**src/rtl/dmem_arbiter_if.sv**
```systemverilog
// dmem_arbiter_if: core-side load/store bus plus the single-RAM port of the
// shared data-memory arbiter.
//   slave  : arbiter view (receives core requests, drives the RAM port)
//   master : environment view (cores issuing requests, RAM returning data)
interface dmem_arbiter_if #(
    parameter int NCORES = 4,
    parameter int AW     = 16,
    parameter int DW     = 16
);
    // Core side: requests in, grant/completion/read data out
    logic [NCORES-1:0]    req;
    logic [NCORES-1:0]    we;
    logic [NCORES*AW-1:0] addr;
    logic [NCORES*DW-1:0] wdata;
    logic [NCORES-1:0]    gnt;
    logic [NCORES-1:0]    done;
    logic [DW-1:0]        rdata;
    logic                 busy;

    // RAM side: one synchronous port, read data one cycle after mem_en
    logic                 mem_en;
    logic                 mem_we;
    logic [AW-1:0]        mem_addr;
    logic [DW-1:0]        mem_wdata;
    logic [DW-1:0]        mem_rdata;

    modport slave (
        input  req, we, addr, wdata, mem_rdata,
        output gnt, done, rdata, busy, mem_en, mem_we, mem_addr, mem_wdata
    );

    modport master (
        output req, we, addr, wdata, mem_rdata,
        input  gnt, done, rdata, busy, mem_en, mem_we, mem_addr, mem_wdata
    );
endinterface

```
**src/rtl/dmem_arbiter.sv**
```systemverilog
// dmem_arbiter: grants one core at a time access to the shared synchronous
// data RAM. Each transaction runs IDLE -> ACCESS -> WAIT -> DONE -> IDLE:
// the winner's we/addr/wdata are captured at grant, the RAM is strobed for
// one cycle, read data is captured in WAIT and returned with a one-cycle
// done pulse. Grant stays high for the whole transaction.
//
// Compile-time option:
//   DMEM_ARB_FIXED_PRIO_EN defined   -> fixed priority, lowest index wins,
//                                       no round-robin pointer.
//   DMEM_ARB_FIXED_PRIO_EN undefined -> round-robin starting after the most
//                                       recent winner (core 0 first after reset).
module dmem_arbiter #(
    parameter int NCORES = 4,
    parameter int AW     = 16,
    parameter int DW     = 16
) (
    input  logic           clk,
    input  logic           RSTN,
    dmem_arbiter_if.slave  bus
);

    localparam int IW = (NCORES > 1) ? $clog2(NCORES) : 1;

    typedef enum logic [1:0] {
        ST_IDLE   = 2'd0,
        ST_ACCESS = 2'd1,
        ST_WAIT   = 2'd2,
        ST_DONE   = 2'd3
    } state_e;

    state_e            state_q, state_d;

    // Winner and its captured request; the captured fields double as the
    // RAM port registers so they hold their value outside ACCESS.
    logic [IW-1:0]     win_q,       win_d;
    logic              mem_we_q,    mem_we_d;
    logic [AW-1:0]     mem_addr_q,  mem_addr_d;
    logic [DW-1:0]     mem_wdata_q, mem_wdata_d;
    logic [DW-1:0]     rdata_q,     rdata_d;

    // Arbitration result for the current request vector
    logic              pick_vld;
    logic [IW-1:0]     pick_idx;
    logic              grant;

    // Decoded outputs
    logic [NCORES-1:0] gnt_o;
    logic [NCORES-1:0] done_o;
    logic              mem_en_o;
    logic              busy_o;

`ifdef DMEM_ARB_FIXED_PRIO_EN

    // Fixed priority: scan from the top so the lowest requesting index wins
    always_comb begin
        pick_vld = 1'b0;
        pick_idx = '0;
        for (int i = NCORES - 1; i >= 0; i--) begin
            if (bus.req[i]) begin
                pick_vld = 1'b1;
                pick_idx = IW'(i);
            end
        end
    end

`else

    logic [IW-1:0]     last_q, last_d;
    logic [IW-1:0]     cand;

    // Round-robin: scan offsets NCORES..1 after last so offset 1 (nearest) wins
    always_comb begin
        pick_vld = 1'b0;
        pick_idx = '0;
        cand     = '0;
        for (int i = NCORES; i >= 1; i--) begin
            cand = IW'((int'(last_q) + i) % NCORES);
            if (bus.req[cand]) begin
                pick_vld = 1'b1;
                pick_idx = cand;
            end
        end
    end

    // Pointer follows the most recent winner, updated on every grant
    always_comb begin
        last_d = last_q;
        if (grant) begin
            last_d = pick_idx;
        end
    end

    // Pointer register; reset value makes core 0 the first winner
    always_ff @(posedge clk or negedge RSTN) begin
        if (!RSTN) begin
            last_q <= IW'(NCORES - 1);
        end else begin
            last_q <= last_d;
        end
    end

`endif

    // A grant is only decided from IDLE; other states ignore req
    assign grant = (state_q == ST_IDLE) && pick_vld;

    // FSM state register
    always_ff @(posedge clk or negedge RSTN) begin
        if (!RSTN) begin
            state_q <= ST_IDLE;
        end else begin
            state_q <= state_d;
        end
    end

    // FSM next state: fixed four-cycle walk once a grant is made
    always_comb begin
        state_d = state_q;
        unique case (state_q)
            ST_IDLE:   if (grant) state_d = ST_ACCESS;
            ST_ACCESS: state_d = ST_WAIT;
            ST_WAIT:   state_d = ST_DONE;
            ST_DONE:   state_d = ST_IDLE;
            default:   state_d = ST_IDLE;
        endcase
    end

    // FSM outputs: grant held ACCESS..DONE, RAM strobe in ACCESS, done in DONE
    always_comb begin
        gnt_o    = '0;
        done_o   = '0;
        mem_en_o = 1'b0;
        busy_o   = 1'b0;
        unique case (state_q)
            ST_IDLE: begin
                busy_o = 1'b0;
            end
            ST_ACCESS: begin
                gnt_o[win_q] = 1'b1;
                mem_en_o     = 1'b1;
                busy_o       = 1'b1;
            end
            ST_WAIT: begin
                gnt_o[win_q] = 1'b1;
                busy_o       = 1'b1;
            end
            ST_DONE: begin
                gnt_o[win_q]  = 1'b1;
                done_o[win_q] = 1'b1;
                busy_o        = 1'b1;
            end
            default: begin
                busy_o = 1'b0;
            end
        endcase
    end

    // Datapath next state: capture winner's request at grant, read data in WAIT
    always_comb begin
        win_d       = win_q;
        mem_we_d    = mem_we_q;
        mem_addr_d  = mem_addr_q;
        mem_wdata_d = mem_wdata_q;
        rdata_d     = rdata_q;
        if (grant) begin
            win_d       = pick_idx;
            mem_we_d    = bus.we[pick_idx];
            mem_addr_d  = bus.addr[int'(pick_idx) * AW +: AW];
            mem_wdata_d = bus.wdata[int'(pick_idx) * DW +: DW];
        end
        // Writes leave the last read value in place
        if ((state_q == ST_WAIT) && !mem_we_q) begin
            rdata_d = bus.mem_rdata;
        end
    end

    // Datapath registers; reset clears them so the RAM port idles at zero
    always_ff @(posedge clk or negedge RSTN) begin
        if (!RSTN) begin
            win_q       <= '0;
            mem_we_q    <= 1'b0;
            mem_addr_q  <= '0;
            mem_wdata_q <= '0;
            rdata_q     <= '0;
        end else begin
            win_q       <= win_d;
            mem_we_q    <= mem_we_d;
            mem_addr_q  <= mem_addr_d;
            mem_wdata_q <= mem_wdata_d;
            rdata_q     <= rdata_d;
        end
    end

    assign bus.gnt       = gnt_o;
    assign bus.done      = done_o;
    assign bus.busy      = busy_o;
    assign bus.rdata     = rdata_q;
    assign bus.mem_en    = mem_en_o;
    assign bus.mem_we    = mem_we_q;
    assign bus.mem_addr  = mem_addr_q;
    assign bus.mem_wdata = mem_wdata_q;

    // Structural invariants: at most one grant, completion only to the grantee
    a_gnt_onehot: assert property (@(posedge clk) disable iff (!RSTN)
        $onehot0(gnt_o));
    a_done_granted: assert property (@(posedge clk) disable iff (!RSTN)
        ((done_o & ~gnt_o) == '0));

endmodule

```
**src/flat_wrapper.sv**
```systemverilog
// flat-port wrapper written by rule: the top's interface ports become plain ports
module dmem_arbiter_flat 
#(
    parameter int NCORES = 4,
    parameter int AW     = 16,
    parameter int DW     = 16
)
  (clk, RSTN, bus_req, bus_we, bus_addr, bus_wdata, bus_mem_rdata, bus_gnt, bus_done, bus_rdata, bus_busy, bus_mem_en, bus_mem_we, bus_mem_addr, bus_mem_wdata);
  dmem_arbiter_if #(.NCORES(NCORES), .AW(AW), .DW(DW)) bus_i ();
  input  logic clk;
  input  logic RSTN;
  input wire logic [$bits(bus_i.req)-1:0] bus_req;
  input wire logic [$bits(bus_i.we)-1:0] bus_we;
  input wire logic [$bits(bus_i.addr)-1:0] bus_addr;
  input wire logic [$bits(bus_i.wdata)-1:0] bus_wdata;
  input wire logic [$bits(bus_i.mem_rdata)-1:0] bus_mem_rdata;
  output wire logic [$bits(bus_i.gnt)-1:0] bus_gnt;
  output wire logic [$bits(bus_i.done)-1:0] bus_done;
  output wire logic [$bits(bus_i.rdata)-1:0] bus_rdata;
  output wire logic [$bits(bus_i.busy)-1:0] bus_busy;
  output wire logic [$bits(bus_i.mem_en)-1:0] bus_mem_en;
  output wire logic [$bits(bus_i.mem_we)-1:0] bus_mem_we;
  output wire logic [$bits(bus_i.mem_addr)-1:0] bus_mem_addr;
  output wire logic [$bits(bus_i.mem_wdata)-1:0] bus_mem_wdata;
  assign bus_i.req = bus_req;
  assign bus_i.we = bus_we;
  assign bus_i.addr = bus_addr;
  assign bus_i.wdata = bus_wdata;
  assign bus_i.mem_rdata = bus_mem_rdata;
  assign bus_gnt = bus_i.gnt;
  assign bus_done = bus_i.done;
  assign bus_rdata = bus_i.rdata;
  assign bus_busy = bus_i.busy;
  assign bus_mem_en = bus_i.mem_en;
  assign bus_mem_we = bus_i.mem_we;
  assign bus_mem_addr = bus_i.mem_addr;
  assign bus_mem_wdata = bus_i.mem_wdata;
  dmem_arbiter #(.NCORES(NCORES), .AW(AW), .DW(DW)) u_core (.clk(clk), .RSTN(RSTN), .bus(bus_i));
endmodule
```
**config.mk**
```make
export PLATFORM = asap7
export DESIGN_NAME = dmem_arbiter_flat
export DESIGN_NICKNAME = d
export VERILOG_FILES = /design/src/rtl/dmem_arbiter_if.sv /design/src/rtl/dmem_arbiter.sv /design/src/flat_wrapper.sv
export SDC_FILE = /design/constraint.sdc
export NUM_CORES = 1
export LEC_CHECK = 0
export BUFFER_PORTS_ARGS = -buffer_cell BUFx4_ASAP7_75t_R
export CAP_MARGIN = 40
export CELL_PAD_IN_SITES_DETAIL_PLACEMENT = 1
export CELL_PAD_IN_SITES_GLOBAL_PLACEMENT = 1
export CORE_MARGIN = 2
export CORE_UTILIZATION = 40
export CORNER = TC
export CTS_CLUSTER_DIAMETER = 8
export CTS_CLUSTER_SIZE = 25
export DETAILED_ROUTE_END_ITERATION = 10
export PLACE_DENSITY_LB_ADDON = 0.1
export SETUP_SLACK_MARGIN = 50.0
export SYNTH_ARGS = -nofsm -noshare
export SYNTH_HDL_FRONTEND = slang
export SYNTH_SLANG_ARGS = --single-unit
```
**constraint.sdc**
```tcl
# times in ps, capacitances in fF
create_clock -name clk -period 311 [get_ports clk]
set_input_delay 62.2 -clock clk [delete_from_list [all_inputs] [get_ports clk]]
set_output_delay 62.2 -clock clk [all_outputs]
set_load 1 [all_outputs]
```
After elaboration in Yosys (flattened, before gate mapping)
Cells that the tools add are included.
{ "word_totals": {"inputBits": 154, "elab_cells": 56, "reg_bits": 55} }
{ "op_classes": {"n_shift": 2, "addsub": 4, "n_eq_ne": 4, "order_cmp": 7, "n_mux": 26, "n_reduce_logical": 6} }
{ "ops": {"columns": ["cell", "n"], "rows": [
  ["indexed part select 64 x 7 -> 16 bit", 2],
  ["< comparator 2 x 3 -> 1 bit (second input constant)", 6],
  ["2-to-1 mux 1 bit", 11],
  ["binary-select mux 1 bit (select 2 bit)", 5],
  ["2-to-1 mux 2 bit", 5],
  ["2-to-1 mux 4 bit", 2],
  ["one-hot mux 2 bit (4 select lines)", 1],
  ["adder 2 x 1 -> 2 bit (second input constant)", 2],
  ["adder 2 bit (second input constant)", 2],
  ["== test 2 bit (second input constant)", 2],
  ["logical AND 1 bit", 3],
  ["OR reduction 3 bit", 1],
  ["demux 1 bit (select 2 bit)", 1],
  ["== test 2 x 1 -> 1 bit (second input constant)", 1],
  ["greater-or-equal comparator 2 x 1 -> 1 bit (second input constant)", 1],
  ["zero test 2 bit", 1],
  ["!= test 2 x 1 -> 1 bit (second input constant)", 1],
  ["one-hot mux 1 bit (2 select lines)", 1],
  ["zero test 1 bit", 1]
]} }

Depth between registers and ports, before layout
Gate-level depths: netlist (run 1).
{ "logic_depth": {"depth_word": 10, "ltp_mapped": 8} }

Least setup slack after synthesis (run 1)
Ideal clock, no wire load.
{ "synth_timing": {"kind": "register to register", "start": "reg u_core.last_q[1]", "end": "reg u_core.mem_addr_q[15] (netlist: u_core.bus.mem_addr[15])", "t_arrival_ps": 286.2, "path_stages_with_launch": 9, "setup_ps": 8.5, "period_less_slack_ps": 294.7, "required_time_ps": 302.5, "path_slack_ps": 16.3, "path_cell_list": "DFFASRHQNx1 BUFx6f NAND2x1 AO22x2 BUFx3 BUFx2 AOI221x1 OA211x2 OR4x1"} }
{ "synth_between": {"elab_chain_len": 8, "word_cells_on_any_way": 22, "classes_between": "4 x add/sub; 1 x shift; 16 x mux; 1 x reduce/logical"} }
{ "synth_rtl": {"columns": ["item", "line", "rtl"], "rows": [
  ["from (decl)", "dmem_arbiter.sv:68", "logic [IW-1:0] last_q, last_d;"],
  ["from (signal assigned)", "dmem_arbiter.sv:96", "last_q <= IW'(NCORES - 1);"],
  ["from (signal assigned)", "dmem_arbiter.sv:98", "last_q <= last_d;"],
  ["adder 2 x 1 -> 2 bit", "dmem_arbiter.sv:77", "cand = IW'((int'(last_q) + i) % NCORES);"],
  ["binary-select mux 1 bit (select 2 bit)", "dmem_arbiter.sv:78", "if (bus.req[cand]) begin"],
  ["2-to-1 mux 1 bit (implied by the code)", "dmem_arbiter.sv:78", null],
  ["2-to-1 mux 2 bit or 2-to-1 mux 1 bit (tied branches) (4 in series)", "dmem_arbiter.sv:78", null],
  ["indexed part select 64 x 7 -> 16 bit or logical AND 1 bit (tied branches)", "dmem_arbiter.sv:168, dmem_arbiter.sv:105", null],
  ["to (signal assigned)", "dmem_arbiter.sv:188", "mem_addr_q <= mem_addr_d;"],
  ["to (decl)", "dmem_arbiter.sv:37", "logic [AW-1:0] mem_addr_q, mem_addr_d;"]
]} }
Parallel ways exist; a longest one is shown, timed or not. The select of a mux whose other input is x is not followed.
A chain may end at the register's enable or synchronous reset.

Final worst setup path (run 1)
{ "layout_timing": {"start": "reg u_core.last_q[1]", "end": "reg u_core.mem_wdata_q[0] (netlist: u_core.bus.mem_wdata[0])"} }
{ "layout_between": {"elab_chain_len": 8, "word_cells_on_any_way": 22, "classes_between": "4 x add/sub; 1 x shift; 16 x mux; 1 x reduce/logical"} }
{ "layout_rtl": {"columns": ["item", "line", "rtl"], "rows": [
  ["adder 2 x 1 -> 2 bit", "dmem_arbiter.sv:77", null],
  ["binary-select mux 1 bit (select 2 bit)", "dmem_arbiter.sv:78", null],
  ["2-to-1 mux 1 bit (implied by the code)", "dmem_arbiter.sv:78", null],
  ["2-to-1 mux 2 bit or 2-to-1 mux 1 bit (tied branches) (4 in series)", "dmem_arbiter.sv:78", null],
  ["indexed part select 64 x 7 -> 16 bit or logical AND 1 bit (tied branches)", "dmem_arbiter.sv:169, dmem_arbiter.sv:105", null],
  ["to (signal assigned)", "dmem_arbiter.sv:189", "mem_wdata_q <= mem_wdata_d;"],
  ["to (decl)", "dmem_arbiter.sv:38", "logic [DW-1:0] mem_wdata_q, mem_wdata_d;"]
]} }
Parallel ways exist; a longest one is shown, timed or not. The select of a mux whose other input is x is not followed.

==> results of run 1 <==
-- sequential cells by signal, summed over array words and instances (netlist names) --
signal                flops
u_core.bus.mem_addr      16
u_core.bus.mem_wdata     16
u_core.bus.rdata         16
u_core.last_q             2
u_core.state_q            2
u_core.win_q              2
u_core.bus.mem_we         1
-- worst max-delay path, cell delays in order, from the launching register on --
cell and delay [ps]:
DFFASRHQNx1 68, BUFx3 26, AND2x2 21, AO21x2 38, BUFx3 31, AO222x2 42
OA211x2 35, OR4x1 38
-- cell families (layout without fill, tap and decap cells) --
family | after synthesis | in the layout
other | 1 | 55
AO/OA/AOI/OAI | 161 | 161
buffers and inverters | 172 | 378
XOR/XNOR | 1 | 1
AND/OR/NAND/NOR | 235 | 235
flip-flops | 55 | 55
-- worst paths after layout --
check                                                 endpoint  cells after the start
min reg2reg                    u_core.bus.rdata[5]$_DFFE_PN0P_                      2
max                        u_core.bus.mem_wdata[0]$_DFFE_PN0P_                      7
max in group asynchronous         u_core.last_q[1]$_DFFE_PN1P_                      1
min in group clk               u_core.bus.rdata[7]$_DFFE_PN0P_                      2
min                        u_core.bus.mem_wdata[6]$_DFFE_PN0P_                      1
max reg2reg                u_core.bus.mem_wdata[0]$_DFFE_PN0P_                      7
-- cell type report --
| cell class | count | share of cell area [%] |
|---|---|---|
| multi-input cells | 397 | 44.8 |
| clock inverters | 3 | 0.434 |
| repair buffers | 277 | 27.0 |
| tie cells | 55 | 2.17 |
| clock buffers | 5 | 0.460 |
| flip-flops and latches | 55 | 18.8 |
| inverters | 93 | 3.71 |
| well taps | 102 | 2.68 |
-- cells in the final DEF, fill, tap and decap left out, drive strengths merged, types with 2 or more instances in the layout --
cell type	count
OR4	36
BUF	282
AOI221	34
AO31	33
AND4	66
OA211	34
AND3	10
AO222	33
AOI21	2
OA21	3
TIEHI	55
INV	95
DFFASRHQN	55
OAI21	2
NAND2	3
NOR2	50
AO21	16
AND2	69
-- metrics by stage --
step                worst slack, ps  std cells
floorplan                      24.3        679
global placement               12.0        962
detailed placement             6.79        962
CTS                            12.9        985
global route                 0.0907        987
finish                         6.54        987
-- power breakdown --
group          internal, uW  total (uW)  switching [uW]
clock                  35.0         113            78.1
combinational           675        1290             617
sequential              357         439            81.7
total                  1070        1840             776
-- routing by layer --
metal	vias up	track usage [%]	share of wire (%)
M5	2	4.48	7.8
M7	-	0	0
M6	0	0	0
M4	130	3.39	11
M2	4026	21.8	38
M3	466	17.3	43
M1	2779	-	-
-- timing repair --
item | in CTS | in global routing
setup buffers | 12 | 2
pin swaps | 8 | 7
gates cloned | 3 | 0
endpoints found under the setup margin | 45 | 47
resized for setup | 33 | 4
==> impl_results.md, run 1 <==
- DRC: 0
- Leak pwr: 0.0883 uW
- Post-CTS Hold Buffers: 0
- M3 Wirelength: 1140 um
- Period utilisation layout: 97.9%
- Max-slew violations: 0
- Area of the multi-input gates: 49.7 um^2
- CP max FO: 6
- Final core utilization: 57.2%
- Die height: 18.2 um
- M4 routed WL: 290 um
- Synth cell types: 28
- DP HPWL: 2090 um
- Reg2reg start: u_core.last_q[1]$_DFFE_PN1P_
- Crit path from: u_core.last_q[1]$_DFFE_PN1P_
- Share of cells above drive strength 1: 52.8%
- Relative slew slack: 52.1%
- Pwr/cell area: 16600 mW/mm^2
- DRT antenna net count: 0
- CP arrival: 363 ps
- Gp weighted congestion: 0.582
- Die Width: 18.2 um
- Worst R2R Setup Slack: 7 ps
- HP Class: in2async
- TritonCTS clock tree: done
- Largest net degree at the start of global routing: 56
- Synth area leader: DFFASRHQNx1
- Final Setup Violations: 0
- Most frequent cell after synthesis: INVx1
- Design Power: 1840 uW
- Simple-Gate Fraction of Synth Area: 27.4%
- Starting DRT DRC Count: 162
- Asr flop ratio synth: 100%
- Synthesized area: 80.4 um^2
- CP Launch Type: flip-flop
- Outcome: finished, final reports clean
- Fillers: 1389
- Vias in the first global route: 7067
- Yosys warnings: 1
- First-pass GRT wire length: 4010 um
- Mean post-synth cell area: 0.129 um^2
- Crit path time final: 304 ps
- Core Area: 194 um^2
- Largest family of logic cells by synthesized area: compound AO/OA/AOI/OAI gates
- Setup CP Type: reg2reg
- Root Driver: BUFx4
- Design Area, Final: 111 um^2
- Initial cell density of the core: 41.4%
- VDD IR-drop max: 3940 uV
- Sequential share of the synthesized area: 25.9%
- Layout overhead on the synthesized area: 38.0%
- Clock sink count: 55
- Synthesized instance count: 625
- Post-detailed-route wirelength per cell: 2.71 um
- Clock transition at the registers of the reported paths: 34 ps
- Unrepaired setup endpoints after global routing: yes
- DIE AREA: 330 um^2
- Final WL: 2670 um
- Boundary pin count: 213
- Rows: 51
- CTS buffer count: 5
- Count of port buffers added during placement: 212
- Final hold slack: 14.6 ps
- Worst-Skew Late Latency: 62 ps
- 1st-pass router iterations: 4
- Fmax: 3.28 GHz
- Synth top area share: 25.9%
- Post-synthesis register bit count: 55
- Area after DPL: 107 um^2
- Req. time, crit path: 370 ps
- Setup crit end kind: flip-flop
- Vias: 7403
- Worst Max-Slew Pin Slew: 153 ps
- Antenna cells: 0
- Vias per inst: 7.50
- Synth Flop Type: DFFASRHQNx1
- Wire length on M2: 1030 um
- Hold Fails Final Rpt: 0
- Clk buf depth: 2
- Htree depth: 2
- Adder-Cell Fraction of Synth Area: 0%
- Top cells by area, synth: DFFASRHQNx1 26%, AO31x2 9.6%, AOI221x1 8.6%
- Post-synth top cells: 92 x INVx1, 73 x BUFx2, 69 x AND2x2
- Final-stage net count: 1038
- Reg area: 20.8 um^2
- GRT Total Usage: 9.52%
- Fin Clk Skew: 4.91 ps
- TNS Setup: 0 ps
- GRT overflow: 0
- Xor/xnor share of the synthesized area: 0.199%
- MaxCap Viol Count: 0
- Compound-cell area share of the yosys netlist: 33.9%
No activity file was read; power rests on OpenSTA's default activity.
==> inputs of run 2 (changes only) <==
HOLD_SLACK_MARGIN = 8.0   (was unset)
PLACE_DENSITY = 0.8   (was unset)
PLACE_DENSITY_LB_ADDON = unset   (was 0.1)
==> run 2 against run 1 <==
Compared with the run above: the run now ends with setup timing unresolved; first-iteration DRC count grew 56%; sequential share of layout area shrank 0.40 points; clock power is essentially flat; largest cell class unchanged; flip-flop and latch count is the same.
==> impl_results.md, run 2 (synthesized netlist as in run 1, its figures left out) <==
- Outcome: finished with violations
- Violated checks: setup timing
- Htree depth: 2
- Commonest non-fill, non-tap cell in the layout: BUFx4
- Clock transition at the registers of the reported paths: 31 ps
- Crit Reg-Reg Endpoint: u_core.bus.mem_wdata[5]$_DFFE_PN0P_
- Boundary pin count: 213
- Setup CP Type: reg2reg
- CP Launch Type: flip-flop
- GRT overflow: 0
- Core Area: 194 um^2
- Grt M3 use: 17.1%
- Worst-Skew Late Latency: 62 ps
- Initial cell density of the core: 41.4%
- Fillers: 1404
- GRT M2 Usage: 21.8%
- Area of the multi-input gates: 49.9 um^2
- Final-stage net count: 1065
- GRT Total Usage: 9.36%
- Reg2Reg Depth: 7
- Post-placement setup slack: -3.25 ps
- Req. time, crit path: 367 ps
- Reg area: 20.8 um^2
- Clock sink count: 55
- Setup ws final: -0.830 ps
- CP arrival: 368 ps
- Layout overhead on the synthesized area: 41.0%
- Fin Clk Skew: 5.34 ps
- Gp weighted congestion: 0.572
- M4 routed WL: 318 um
- CTS buffer count: 5
- Vias: 7591
- Hold Fails Final Rpt: 0
- Die Width: 18.2 um
- CP max FO: 12
- Share of cells above drive strength 1: 54.2%
- Rows: 51
- Crit path time final: 312 ps
- Setup crit end kind: flip-flop
- CP Cell Sequence: BUFx3 > NAND2x2 > AO22x2 > BUFx6f > AO222x2 > OA211x2 > OR4x1
- Relative slew slack: 58.0%
- Fmax: 3.21 GHz
- Largest net degree at the start of global routing: 51
- DRT antenna net count: 0
- Leak pwr: 0.0917 uW
- Root Driver: BUFx4
- Count of port buffers added during placement: 212
- Max-slew violations: 0
- Unrepaired setup endpoints after global routing: yes
- DIE AREA: 330 um^2
- Reg2reg start: u_core.last_q[1]$_DFFE_PN1P_
- HP Class: in2async
- 1st-pass router iterations: 6
- VDD IR-drop max: 5430 uV
- Die height: 18.2 um
- DP HPWL: 2090 um
- Final core utilization: 58.4%
- Most frequent cells in the layout: 208 x BUFx4, 91 x INVx1, 67 x AND2x2, 66 x AND4x1
- Slowest stage delay, CP: 77 ps
- Final WL: 2710 um
- Vias in the first global route: 7078
- Slowest-stage cell, CP: DFFASRHQNx1
- Post-CTS Hold Buffers: 0
- DRC: 0
- Period utilisation layout: 100%
- Post-detailed-route wirelength per cell: 2.67 um
- First-pass GRT wire length: 3930 um
- M4 GRT Util: 3.04%
- Vias per inst: 7.49
- Wire length on M2: 1020 um
- Worst R2R Setup Slack: -0.8 ps
- Final Setup Violations: 1
- Clk buf depth: 2
- Antenna cells: 0
- MaxCap Viol Count: 0
- Starting DRT DRC Count: 252
- Pwr/cell area: 16800 mW/mm^2
- TritonCTS clock tree: done
- Most used routing layer: M2
- Worst Max-Slew Pin Slew: 134 ps
- M3 Wirelength: 1190 um
[run 2: metrics by stage]
| step | area, um^2 | setup TNS [ps] | total power (uW) | hold slack [ps] | cells |
|---|---|---|---|---|---|
| after floorplan | 83.2 | 0 | 1280 | 35.5 | 679 |
| after global placement | 108 | 0 | 1650 | 72.0 | 973 |
| after detailed placement | 108 | -4.54 | 1680 | 77.1 | 973 |
| after CTS | 112 | 0 | 1880 | 19.0 | 1004 |
| after global routing | 113 | -39.3 | 1980 | 17.6 | 1014 |
| final | 113 | -0.830 | 1910 | 12.0 | 1014 |
[run 2: worst max path at each step]
stage / from / endpoint / slack (ps) / cells after the start
6_report: u_core.last_q[1]$_DFFE_PN1P_ / u_core.bus.mem_wdata[5]$_DFFE_PN0P_ / -0.8 / 7
3_3_place_gp: u_core.last_q[1]$_DFFE_PN1P_ / u_core.bus.mem_wdata[11]$_DFFE_PN0P_ / 4 / 6
3_5_place_dp: bus_req[3] / u_core.bus.mem_wdata[11]$_DFFE_PN0P_ / -3 / 7
5_1_grt: u_core.last_q[1]$_DFFE_PN1P_ / u_core.bus.mem_wdata[5]$_DFFE_PN0P_ / -5 / 7
4_1_cts: u_core.last_q[1]$_DFFE_PN1P_ / u_core.bus.mem_addr[13]$_DFFE_PN0P_ / 4 / 7
2_1_floorplan: u_core.last_q[1]$_DFFE_PN1P_ / u_core.bus.mem_wdata[6]$_DFFE_PN0P_ / 24 / 8
[run 2: critical path: cells and delay by family (launching register included)]
family | cells | cell delay (ps)
AO/OA/AOI/OAI | 3 | 119
flip-flops | 1 | 77
buffers and inverters | 2 | 60
AND/OR/NAND/NOR | 2 | 47
[run 2: layout make-up]
type	count	share of cell area, %
timing repair buffer	303	28.5
clock inverter	2	0.154
multi-input combinational	398	44.0
clock buffer	6	0.630
tie	55	2.12
inverter	93	3.61
sequential	55	18.4
tap	102	2.62
[run 2: timing repair]
action,in CTS,in global routing
gates cloned,5,4
endpoints found under the setup margin,47,47
gates resized for setup,32,13
setup buffers,18,6
pin swaps,10,18
[run 2: routing by layer]
| layer | vias to the layer above | share of wire [%] |
|---|---|---|
| M1 | 2836 | - |
| M2 | 4068 | 37 |
| M3 | 566 | 44 |
| M4 | 121 | 12 |
| M5 | 0 | 6.7 |
| M6 | 0 | 0 |
| M7 | - | 0 |
[run 2: power by group]
part	total [uW]	internal [uW]	switching, uW
registers	439	357	81.7
logic	1350	722	633
clock network	116	46.0	69.9
total	1910	1120	784
==> inputs of run 3 (changes only) <==
CELL_PAD_IN_SITES_DETAIL_PLACEMENT = 0   (was 1)
==> run 3 against run 2 <==
Compared with the run above: the flow now finishes without violations; combinational power about the same; clock skew decreased by 1.1 ps; worst hold slack improved by 4.0 ps; sequential power about the same; design area increased by 0.42%; via count decreased by 1.3%; die area unchanged; critical path depth unchanged.
==> impl_results.md, run 3 (synthesized netlist as in run 1, its figures left out) <==
- Post-placement setup slack: -0.720 ps
- DRC: 0
- Relative slew slack: 58.0%
- HP Class: in2async
- Vias in the first global route: 6825
- First-pass GRT wire length: 3730 um
- Root Driver: BUFx4
- Reg area: 20.8 um^2
- Area of the multi-input gates: 49.9 um^2
- Crit path time final: 306 ps
- CTS buffer count: 5
- Post-CTS Hold Buffers: 0
- VDD IR-drop max: 5790 uV
- Initial cell density of the core: 41.4%
- Die Width: 18.2 um
- Worst Max-Slew Pin Slew: 134 ps
- Worst-Skew Late Latency: 60 ps
- Htree depth: 2
- Most frequent cells in the layout: 207 x BUFx4, 89 x INVx1, 67 x AND2x2, 66 x AND4x1
- Gp weighted congestion: 0.572
- Fillers: 1029
- Vias per inst: 7.37
- Starting DRT DRC Count: 178
- Fmax: 3.26 GHz
- Final-stage net count: 1067
- 1st-pass router iterations: 3
- Pwr/cell area: 16900 mW/mm^2
- TNS Setup: 0 ps
- DP HPWL: 1990 um
- Die height: 18.2 um
- Count of port buffers added during placement: 212
- Setup ws final: 4.63 ps
- GRT Total Usage: 8.81%
- Share of cells above drive strength 1: 54.6%
- Post-detailed-route wirelength per cell: 2.52 um
- TritonCTS clock tree: done
- Leak pwr: 0.0925 uW
- Rows: 51
- Vias: 7489
- Antenna cells: 0
- Final WL: 2560 um
- Layout overhead on the synthesized area: 41.6%
- Max-slew violations: 0
- CP max FO: 8
- CP arrival: 361 ps
- Setup crit end kind: flip-flop
- Largest net degree at the start of global routing: 51
- Core Area: 194 um^2
- Period utilisation layout: 98.5%
- Reg2Reg Depth: 7
- CP Launch Type: flip-flop
- MaxCap Viol Count: 0
- Setup CP Type: reg2reg
- DRT antenna net count: 0
- Commonest non-fill, non-tap cell in the layout: BUFx4
- Fin Clk Skew: 4.24 ps
- Clk buf depth: 2
- GRT overflow: 0
- Unrepaired setup endpoints after global routing: yes
- Outcome: finished, final reports clean
- Clock transition at the registers of the reported paths: 29 ps
- Boundary pin count: 213
- Hold Fails Final Rpt: 0
- Clock sink count: 55
- Final Setup Violations: 0
- Req. time, crit path: 365 ps
- DIE AREA: 330 um^2
- Final core utilization: 58.7%
## run 3: changes by cell type in the layout (fill, tap and decap cells not counted)
cell / change
INVx1: -2
BUFx5: +1
BUFx2: +1
AO22x1: -1
INVx3: +2
INVx4: -2
BUFx4: -1
INVx2: +1
AO22x2: +1
BUFx8: +1
BUFx12f: +1
## run 3: worst paths after layout
| path | slack, ps | endpoint | from |
|---|---|---|---|
| max in group asynchronous | 219 | u_core.bus.mem_addr[0]$_DFFE_PN0P_ | RSTN |
| worst max register to register | 5 | u_core.bus.mem_wdata[11]$_DFFE_PN0P_ | u_core.last_q[1]$_DFFE_PN1P_ |
| worst min register to register | 72 | u_core.bus.rdata[5]$_DFFE_PN0P_ | u_core.bus.rdata[5]$_DFFE_PN0P_ |
| min in group clk | 28 | u_core.bus.rdata[1]$_DFFE_PN0P_ | bus_mem_rdata[1] |
| worst max-delay path | 5 | u_core.bus.mem_wdata[11]$_DFFE_PN0P_ | u_core.last_q[1]$_DFFE_PN1P_ |
| worst min-delay path | 16 | u_core.bus.mem_wdata[10]$_DFFE_PN0P_ | RSTN |
## run 3: cell type report
type,count,area share [%]
tie,55,2.11
clock inverter,1,0.0640
multi-input combinational,398,43.8
clock buffer,7,0.781
tap,102,2.61
sequential,55,18.3
timing repair buffer,305,28.6
inverter,93,3.64
## run 3: metrics by stage
stage | power [uW] | hold slack [ps] | std cells | area (um^2)
final | 1920 | 16.1 | 1016 | 114
after global routing | 1990 | 15.9 | 1016 | 114
after CTS | 1860 | 21.1 | 999 | 112
after detailed placement | 1670 | 72.6 | 973 | 108
after global placement | 1650 | 72.0 | 973 | 108
after floorplan | 1280 | 35.5 | 679 | 83.2
## run 3: repair_timing
item	4_1_cts	5_1_grt
endpoints found under the hold margin	0	0
pin swaps	73	11
gates cloned	5	5
endpoints found under the setup margin	47	61
gates resized for setup	28	26
setup buffers	13	12
## run 3: where the power goes
part | internal [uW] | switching, uW
logic | 735 | 626
registers | 357 | 81.5
clock network | 54.9 | 65.7
## run 3: critical path, stage by stage, from the launching register on
cell and delay [ps]:
DFFASRHQNx1 78, AND2x2 30, AO21x2 34, BUFx3 25
BUFx6f 20, AO222x2 41, OA211x2 35, OR4x1 35
## run 3: metal layers
| layer | vias to the layer above | global-route usage [%] | share of wire [%] | wire length [um] |
|---|---|---|---|---|
| M7 | - | 0 | 0 | 0 |
| M2 | 4006 | 20.3 | 37 | 954 |
| M1 | 2840 | - | - | - |
| M3 | 534 | 16.0 | 44 | 1120 |
| M5 | 0 | 3.41 | 6.5 | 166 |
| M4 | 109 | 3.57 | 13 | 320 |
| M6 | 0 | 0 | 0 | 0 |
